--- src/rtl/tx_fifo_if.sv ---
// Bus/shifter-facing signal bundle for the transmit FIFO.
// The master side is the APB write port plus the shifter's pop request.
interface tx_fifo_if #(parameter int WIDTH = 8);
  logic             PSEL;
  logic             PWRITE;
  logic [WIDTH-1:0] PWDATA;
  logic             read_fifo;
  logic [WIDTH-1:0] TxData;
  logic             tx_fifo_empty;
  logic             SSPTXINTR;
  logic             tx_overrun;

  modport master (output PSEL, PWRITE, PWDATA, read_fifo,
                  input  TxData, tx_fifo_empty, SSPTXINTR, tx_overrun);
  modport slave  (input  PSEL, PWRITE, PWDATA, read_fifo,
                  output TxData, tx_fifo_empty, SSPTXINTR, tx_overrun);
endinterface

--- src/rtl/tx_fifo.sv ---
// Show-ahead transmit FIFO: APB pushes, edge-detected pops from the shifter,
// one-cycle overrun pulse when a write is dropped on a full queue.
module tx_fifo #(
  parameter int DEPTH = 4,
  parameter int WIDTH = 8
) (
  input  logic       PCLK,
  input  logic       CLEAR_B,
  tx_fifo_if.slave   bus
);
  localparam int AW = $clog2(DEPTH);
  localparam int CW = AW + 1;

  logic [WIDTH-1:0] mem [DEPTH];
  logic [AW-1:0]    wptr, rptr;
  logic [CW-1:0]    count;
  logic             rd_prev;
  logic             overrun_q;

  logic push_req, pop_req, push_ok, pop_ok, full, empty;

  assign full     = (count == CW'(DEPTH));
  assign empty    = (count == '0);
  assign push_req = bus.PSEL & bus.PWRITE;
  assign pop_req  = bus.read_fifo & ~rd_prev;
  assign pop_ok   = pop_req & ~empty;
  // A full queue still takes a write when the head leaves in the same cycle.
  assign push_ok  = push_req & (~full | pop_ok);

  always_ff @(posedge PCLK or negedge CLEAR_B) begin
    if (!CLEAR_B) begin
      wptr      <= '0;
      rptr      <= '0;
      count     <= '0;
      // History starts high so a level already asserted at release is not an edge.
      rd_prev   <= 1'b1;
      overrun_q <= 1'b0;
    end else begin
      rd_prev   <= bus.read_fifo;
      overrun_q <= push_req & ~push_ok;
      if (push_ok) wptr <= wptr + AW'(1);
      if (pop_ok)  rptr <= rptr + AW'(1);
      if (push_ok && !pop_ok)      count <= count + CW'(1);
      else if (pop_ok && !push_ok) count <= count - CW'(1);
    end
  end

  always_ff @(posedge PCLK) begin
    if (push_ok) mem[wptr] <= bus.PWDATA;
  end

  assign bus.TxData        = empty ? '0 : mem[rptr];
  assign bus.tx_fifo_empty = empty;
  assign bus.SSPTXINTR     = full;
  assign bus.tx_overrun    = overrun_q;
endmodule
--- src/flat_wrapper.sv ---
// flat-port wrapper written by rule: the top's interface ports become plain ports
module tx_fifo_flat 
#(
  parameter int DEPTH = 4,
  parameter int WIDTH = 8
)
  (PCLK, CLEAR_B, bus_PSEL, bus_PWRITE, bus_PWDATA, bus_read_fifo, bus_TxData, bus_tx_fifo_empty, bus_SSPTXINTR, bus_tx_overrun);
  tx_fifo_if #(.WIDTH(WIDTH)) bus_i ();
  input  logic PCLK;
  input  logic CLEAR_B;
  input wire logic [$bits(bus_i.PSEL)-1:0] bus_PSEL;
  input wire logic [$bits(bus_i.PWRITE)-1:0] bus_PWRITE;
  input wire logic [$bits(bus_i.PWDATA)-1:0] bus_PWDATA;
  input wire logic [$bits(bus_i.read_fifo)-1:0] bus_read_fifo;
  output wire logic [$bits(bus_i.TxData)-1:0] bus_TxData;
  output wire logic [$bits(bus_i.tx_fifo_empty)-1:0] bus_tx_fifo_empty;
  output wire logic [$bits(bus_i.SSPTXINTR)-1:0] bus_SSPTXINTR;
  output wire logic [$bits(bus_i.tx_overrun)-1:0] bus_tx_overrun;
  assign bus_i.PSEL = bus_PSEL;
  assign bus_i.PWRITE = bus_PWRITE;
  assign bus_i.PWDATA = bus_PWDATA;
  assign bus_i.read_fifo = bus_read_fifo;
  assign bus_TxData = bus_i.TxData;
  assign bus_tx_fifo_empty = bus_i.tx_fifo_empty;
  assign bus_SSPTXINTR = bus_i.SSPTXINTR;
  assign bus_tx_overrun = bus_i.tx_overrun;
  tx_fifo #(.DEPTH(DEPTH), .WIDTH(WIDTH)) u_core (.PCLK(PCLK), .CLEAR_B(CLEAR_B), .bus(bus_i));
endmodule
--- config.mk ---
export PLATFORM = asap7
export DESIGN_NAME = tx_fifo_flat
export DESIGN_NICKNAME = d
export VERILOG_FILES = /design/src/rtl/tx_fifo_if.sv /design/src/rtl/tx_fifo.sv /design/src/flat_wrapper.sv
export SDC_FILE = /design/constraint.sdc
export NUM_CORES = 1
export LEC_CHECK = 0
export ABC_AREA = 0
export BUFFER_PORTS_ARGS = -buffer_cell BUFx4_ASAP7_75t_R
export CAP_MARGIN = 0
export CELL_PAD_IN_SITES_DETAIL_PLACEMENT = 0
export CELL_PAD_IN_SITES_GLOBAL_PLACEMENT = 1
export CORE_MARGIN = 1
export CORE_UTILIZATION = 44
export CORNER = TC
export CTS_BUF_LIST = BUFx4_ASAP7_75t_R
export CTS_CLUSTER_DIAMETER = 25
export DETAILED_ROUTE_END_ITERATION = 7
export GPL_TIMING_DRIVEN = 0
export PLACE_DENSITY = 0.82
export SLEW_MARGIN = 40
export SYNTH_ARGS = -nofsm -noshare
export SYNTH_HDL_FRONTEND = slang
export SYNTH_SLANG_ARGS = --single-unit
--- constraint.sdc ---
# times in ps, capacitances in fF
create_clock -name PCLK -period 290 [get_ports PCLK]
set_input_delay 0 -clock PCLK [delete_from_list [all_inputs] [get_ports PCLK]]
set_output_delay 0 -clock PCLK [all_outputs]
set_load 2 [all_outputs]
==> results.rst, run 1 <==
.. list-table::
   :header-rows: 1

   * - Metric
     - Value
   * - Distinct cell type count after synthesis
     - 30
   * - Detailed-route wire length
     - 629 µm
   * - Number of storage elements in the synthesis netlist
     - 41
   * - X dimension of the die
     - 10.3 µm
   * - Hpwl dp
     - 408 µm
   * - Nets@finish
     - 326
   * - Leading cell types by count after synthesis
     - DFFHQNx1_ASAP7_75t_R (32), INVx1_ASAP7_75t_R (32), AND3x1_ASAP7_75t_R (25), AO21x1_ASAP7_75t_R (25), NAND2x1_ASAP7_75t_R (19)
   * - Buffer levels on the longest clock path
     - 2
   * - Top cells by area, synth
     - DFFHQNx1_ASAP7_75t_R (31%), DFFASRHQNx1_ASAP7_75t_R (11%), AND3x1_ASAP7_75t_R (7.2%)
   * - Required time of the worst setup path
     - 340 ps
   * - Root cell of the clock tree
     - BUFx4_ASAP7_75t_R
   * - Share of synthesized registers carrying an async set or reset
     - 0.220
   * - Floorplan die area
     - 107 µm²
   * - Inst Count DP
     - 324
   * - Routed wire length per instance
     - 1.69 µm
   * - Number of vias per cell after detailed routing
     - 6.35
   * - Antenna viol nets, final
     - 0
   * - Power Density
     - 26,100 nW/µm²
   * - Simple-Gate Fraction of Synth Area
     - 0.240
   * - Core Util, Final
     - 0.582
   * - Mapped Cells
     - 233
   * - Combined area of all synthesized cells
     - 30.5 µm²
   * - M2 Track Usage GR
     - 0.191
   * - First-pass GRT wire length
     - 1010 µm
   * - DRC violation count after routing
     - 0
   * - Switching power
     - 0.000356 W
   * - Syn Area/Cell
     - 0.131 µm²
   * - Maximum fanout encountered on the critical timing path
     - 3
   * - Portion of synthesized cell area occupied by the leading cell type
     - 0.306
   * - Antenna cell count
     - 0
   * - CTS tree
     - built
   * - Type of element capturing the critical path
     - register
   * - Number of DRC violations after detailed-routing iteration 0
     - 45
   * - Library cell occupying the most area in the post-synthesis netlist
     - DFFHQNx1_ASAP7_75t_R
   * - CP Class
     - register to register
   * - Peak supply drop
     - 0.00563 V
   * - GRT busiest layer
     - M2
   * - Combinational family with the most area after synthesis
     - simple AND/OR/NAND/NOR gates
   * - Unrepaired setup endpoints after global routing
     - true
   * - Post-route insts no fill
     - 372
   * - CP delay by family, top
     - simple AND/OR/NAND/NOR gates
   * - Post-route minimum period
     - 303 ps
   * - Leakage dissipation
     - 32.3 nW
   * - Area growth from synthesis to layout
     - 27.8%
   * - Share of synthesized area occupied by flip-flops and latches
     - 0.418
   * - GRT M3 Usage
     - 0.127
   * - Fraction of layout cells with a size suffix above 1
     - 0.449
   * - CP Buf/Inv Count
     - 1
   * - Violations in the final reports
     - setup timing
   * - Share of synthesized cell area in full adder, half adder and majority cells
     - 0.00670
   * - Total grt overflow
     - 0
   * - Core region area
     - 66.9 µm²
   * - Final worst slack
     - -13.5 ps
   * - Maximum frequency from static timing analysis
     - 3300 MHz
   * - Slowest-stage cell, CP
     - DFFASRHQNx1_ASAP7_75t_R
   * - Relative max-transition margin
     - 0.744
   * - Critical path launch point type
     - register
   * - Least-Margin Pin Slew
     - 82.0 ps
   * - Fin crit share
     - 1.05
   * - YS warnings
     - 1
   * - Chip height
     - 10.3 µm
   * - Number of buffers created by CTS
     - 5
   * - Sum Neg Setup Slack
     - -18.1 ps
   * - Number of rows created at floorplan
     - 30
   * - Run status
     - complete, but fails checks
   * - Number of vias after detailed routing
     - 2,363
   * - Detailed-router iteration count before antenna repair
     - 3
   * - Combinational Power Share
     - 0.559
   * - Data arrival at the endpoint of the critical path
     - 354 ps
   * - Maximum number of pins on one net before global-route repair
     - 13
   * - Final RePlAce weighted congestion
     - 0.533
   * - Synth Flop Type
     - DFFHQNx1_ASAP7_75t_R
   * - Max capacitance violation total
     - 0
   * - Initial cell density of the core
     - 0.456
   * - Setup Viol. Count Final
     - 2
   * - GR Layer Usage M4
     - 0.0228
   * - Final Hold Violating Endpoints
     - 0
   * - Critical path cell sequence
     - AND2x4 -> NAND2x2 -> INVx4 -> AO21x1 -> AND2x4 -> FAx1 -> AND3x1 -> NAND2x1 -> AO32x1 -> AO21x1
   * - Clock sink total
     - 41
   * - All-layer global routing usage
     - 0.0740
   * - Worst skew pair latency
     - 56 ps
   * - Clk pin slew, worst setup/hold paths
     - 25 ps
   * - IO Pins
     - 24
   * - Hold Crit Class
     - input pin to register
   * - CTS H-tree depth
     - 2
   * - Critical path's largest stage delay
     - 69 ps
   * - Fraction of power consumed by sequential logic
     - 0.353
   * - Int Pwr
     - 0.000662 W
   * - Sw Share
     - 0.349
   * - Max-slew violations
     - 0
   * - Synthesized-area fraction occupied by ao, oa, aoi and oai cells
     - 0.238
   * - Input/output buffers
     - 23
   * - Power, Total
     - 0.00102 W
   * - Xor-xnor portion of the synthesized cell area
     - 0.0105
   * - Number of global-route vias before repair
     - 2,098
   * - Clock tree skew after final layout
     - 4.14 ps
   * - Clk network pwr share
     - 0.088
[layout make-up]
class	count	area [µm²]
Sequential cell	41	12.7
Buffer	9	1.18
Multi-Input combinational cell	149	15.2
Timing Repair Buffer	64	5.54
Tie cell	9	0.394
Clock inverter	2	0.146
Fill cell	398	28.0
Inverter	33	1.49
Clock buffer	5	0.510
Tap cell	60	1.75
[state kept, by name, summed over array words and instances, names as in the netlist]
name and count:
u_core.bus.tx_overrun 1, u_core.count 3, u_core.mem 32, u_core.rd_prev 1, u_core.rptr 2, u_core.wptr 2
[kinds of logic (layout without fill, tap and decap cells)]
group / Yosys count / in the layout
xor gates and xnor gates: 2 / 2
other: 1 / 9
AOI/OAI and AO/OA: 69 / 69
adders and majority gates: 1 / 1
DFF: 41 / 41
and+or+nand+nor: 77 / 77
buffers and inverters: 42 / 113
[layout by cell type, fill, tap and decap left out, drive strengths merged, types with 5 or more instances in the layout]
cell	n
BUF	78
INV	35
OA21	9
DFFHQN	32
TIEHI	9
AND2	10
AND3	25
DFFASRHQN	9
OR4	5
OA211	17
AO21	37
NOR2	9
NAND2	24
[metrics by stage]
step	hold slack, ps	area, µm²	setup slack [ps]
floorplan	-26.7	30.8	-39.2
global placement	2.90	34.9	-51.5
detailed placement	3.05	34.9	-51.9
CTS	0.311	38.5	-13.7
global route	0.0294	39.0	-20.8
finish	0.765	39.0	-13.5
[worst min-delay path, delay by kind of cell]
kind	cells	cell delay [ps]
buf+inv	2	40
compound gates	1	17
simple gates	1	15
[routing by layer]
layer  part of all wire  routed length (µm)  vias to the layer above
M1                    -                   -                      936
M3                 0.42                 266                      136
M2                 0.45                 281                     1269
M5                0.032                  20                        0
M7                    0                   0                        -
M4                0.095                  60                       22
M6                    0                   0                        0
[power groups by stage]
stage	Clock (W)	Sequential, W	Combinational (W)
after global routing	0.0000954	0.000364	0.000595
after global placement	0	0.000380	0.000498
after CTS	0.0000901	0.000359	0.000559
final	0.0000898	0.000359	0.000569
after floorplan	0	0.000373	0.000392
after detailed placement	0	0.000380	0.000500
[final timing paths]
kind | from | to | slack, ps | cells after the start
max in group asynchronous | CLEAR_B | u_core.rd_prev | 247 | 5
setup / recovery | u_core.count[0] | u_core.count[2] | -13 | 10
hold reg to reg | u_core.mem[2][7] | u_core.mem[2][7] | 65 | 2
hold / removal | bus_PWDATA[3] | u_core.mem[3][3] | 0.8 | 4
setup reg to reg | u_core.count[0] | u_core.count[2] | -13 | 10
min in group asynchronous | CLEAR_B | u_core.bus.tx_overrun | 6 | 5
[repair_timing]
item / 4_1_cts / 5_1_grt
pin swaps: 3 / 4
hold buffers: 25 / 2
setup endpoints to repair: 10 / 8
endpoints found under the hold margin: 43 / 2
resized for setup: 3 / 2
setup buffers: 11 / 3
No activity file was read; power rests on OpenSTA's default activity.
==> inputs of run 2 (changes only) <==
Settings changed: PLACE_DENSITY 0.82 to not set, PLACE_DENSITY_LB_ADDON set to 0.1.
==> results.rst, run 2 (synthesis results as in run 1) <==
.. list-table::
   :header-rows: 1

   * - Metric
     - Value
   * - Run status
     - complete, but fails checks
   * - Violations in the final reports
     - setup timing
   * - Floorplan die area
     - 107 µm²
   * - Hpwl dp
     - 428 µm
   * - Root cell of the clock tree
     - BUFx4_ASAP7_75t_R
   * - Number of buffers created by CTS
     - 5
   * - Summed area of non-filler cells in the final layout
     - 38.7 µm²
   * - Routed wire length per instance
     - 1.71 µm
   * - Worst skew pair latency
     - 56 ps
   * - Leakage dissipation
     - 31.9 nW
   * - Antenna cell count
     - 0
   * - Final RePlAce weighted congestion
     - 0.551
   * - Area growth from synthesis to layout
     - 26.8%
   * - First-pass GRT wire length
     - 1020 µm
   * - Peak supply drop
     - 0.00532 V
   * - Number of vias per cell after detailed routing
     - 6.22
   * - Detailed-route wire length
     - 631 µm
   * - Core Util, Final
     - 0.578
   * - Clock tree skew after final layout
     - 3.59 ps
   * - Clk pin slew, worst setup/hold paths
     - 24 ps
   * - Fin crit share
     - 1.05
   * - Unrepaired setup endpoints after global routing
     - true
   * - Top reg by flops
     - u_core.mem
   * - Type of element capturing the critical path
     - register
   * - Least-Margin Pin Slew
     - 77.4 ps
   * - CTS tree
     - built
   * - Maximum frequency from static timing analysis
     - 3280 MHz
   * - Hold Crit Class
     - input pin to register
   * - Sum Neg Setup Slack
     - -22.4 ps
   * - Antenna viol nets, final
     - 0
   * - All-layer global routing usage
     - 0.0743
   * - Input/output buffers
     - 23
   * - Power Density
     - 26,200 nW/µm²
   * - Largest registers
     - u_core.mem x32, u_core.count x3
   * - IO Pins
     - 24
   * - Required time of the worst setup path
     - 342 ps
   * - Chip height
     - 10.3 µm
   * - Total cell area at the placement stage
     - 34.9 µm²
   * - Maximum number of pins on one net before global-route repair
     - 12
   * - Maximum fanout encountered on the critical timing path
     - 3
   * - CTS H-tree depth
     - 2
   * - Relative max-transition margin
     - 0.758
   * - CP Buf/Inv Count
     - 1
   * - Nets@finish
     - 322
   * - Pre-CTS setup slack
     - -56.4 ps
   * - DRC violation count after routing
     - 0
   * - Slowest-stage cell, CP
     - DFFASRHQNx1_ASAP7_75t_R
   * - Number of global-route vias before repair
     - 2,118
   * - Clock sink total
     - 41
   * - Number of rows created at floorplan
     - 30
   * - Max reg flops
     - 32
   * - Number of vias after detailed routing
     - 2,288
   * - Core region area
     - 66.9 µm²
   * - Critical path launch point type
     - register
   * - Critical path cell sequence
     - AND2x4 -> NAND2x2 -> INVx4 -> AO21x1 -> AND2x4 -> FAx1 -> AND3x1 -> NAND2x1 -> AO32x1 -> AO21x1
   * - Data arrival at the endpoint of the critical path
     - 357 ps
   * - Fraction of layout cells with a size suffix above 1
     - 0.442
   * - Critical path's largest stage delay
     - 69 ps
   * - Buffer levels on the longest clock path
     - 2
   * - Post-route minimum period
     - 305 ps
   * - CP Class
     - register to register
   * - Commonest non-fill, non-tap cells in the layout
     - INVx1_ASAP7_75t_R (32), DFFHQNx1_ASAP7_75t_R (32), BUFx4_ASAP7_75t_R (29), BUFx2_ASAP7_75t_R (28)
   * - Initial cell density of the core
     - 0.456
   * - Max capacitance violation total
     - 0
   * - Final Hold Violating Endpoints
     - 0
   * - Detailed-router iteration count before antenna repair
     - 3
   * - Filler Cells Inserted
     - 392
   * - Number of DRC violations after detailed-routing iteration 0
     - 48
   * - Final worst slack
     - -14.9 ps
   * - Setup Viol. Count Final
     - 2
   * - Max-slew violations
     - 0
   * - X dimension of the die
     - 10.3 µm
   * - Total grt overflow
     - 0
   * - CP delay by family, top
     - simple AND/OR/NAND/NOR gates
==> run 2: changes by cell type in the layout (fill, tap and decap cells not counted) <==
cell	change
BUFx2_ASAP7_75t_R	-2
BUFx3_ASAP7_75t_R	-2
INVx2_ASAP7_75t_R	+1
BUFx4_ASAP7_75t_R	+1
INVx3_ASAP7_75t_R	-2
==> run 2: final timing paths <==
check                                      start                to  slack, ps  cells past startpoint
worst max-delay path             u_core.count[0]   u_core.count[2]        -15                     10
worst min-delay path               bus_PWDATA[7]  u_core.mem[1][7]          2                      4
worst max register to register   u_core.count[0]   u_core.count[2]        -15                     10
worst min register to register  u_core.mem[3][0]  u_core.mem[3][0]         66                      2
max in group asynchronous                CLEAR_B    u_core.rd_prev        249                      5
min in group asynchronous                CLEAR_B    u_core.wptr[1]          7                      5
==> run 2: area by class of cell <==
cell class	count	area (µm²)	share of cell area
tap	60	1.75	0.0453
clock inverter	1	0.0583	0.00151
timing repair buffer	60	5.22	0.135
multi-input combinational	149	15.2	0.393
buffer	9	1.18	0.0306
inverter	33	1.49	0.0385
tie	9	0.394	0.0102
clock buffer	6	0.612	0.0158
sequential	41	12.7	0.330
==> run 2: stage by stage <==
step | hold slack [ps] | total power [W] | cells
6_report | 1.65 | 0.00101 | 368
5_1_grt | 1.63 | 0.00105 | 368
4_1_cts | 1.08 | 0.00101 | 367
3_5_place_dp | 3.00 | 0.000882 | 324
3_3_place_gp | 2.99 | 0.000880 | 324
2_1_floorplan | -26.7 | 0.000765 | 241
==> run 2: power breakdown <==
part / leakage (nW) / internal [W] / switching [W]
clock: 0.767 / 0.0000383 / 0.0000523
sequential: 8.93 / 0.000310 / 0.0000487
combinational: 22.2 / 0.000313 / 0.000251
==> run 2: worst min-delay path, stage by stage <==
cell and delay (ps):
BUFx2_ASAP7_75t_R 15, BUFx4_ASAP7_75t_R 26, AND3x1_ASAP7_75t_R 15, AO21x1_ASAP7_75t_R 17
==> run 2: metal layers <==
metal,up-vias,global-route usage,wire (µm)
M2,1240,0.189,284
M7,-,0,0
M4,22,0.0183,47
M3,98,0.134,281
M5,0,0.0210,18
M6,0,0,0
M1,928,-,-
==> run 2: repair_timing <==
| item | in CTS | in global routing |
|---|---|---|
| setup endpoints to repair | 10 | 8 |
| setup buffers | 11 | 1 |
| pin swaps | 4 | 2 |
| hold endpoints to repair | 43 | 0 |
| resized for setup | 3 | 2 |
| hold buffers | 25 | 0 |
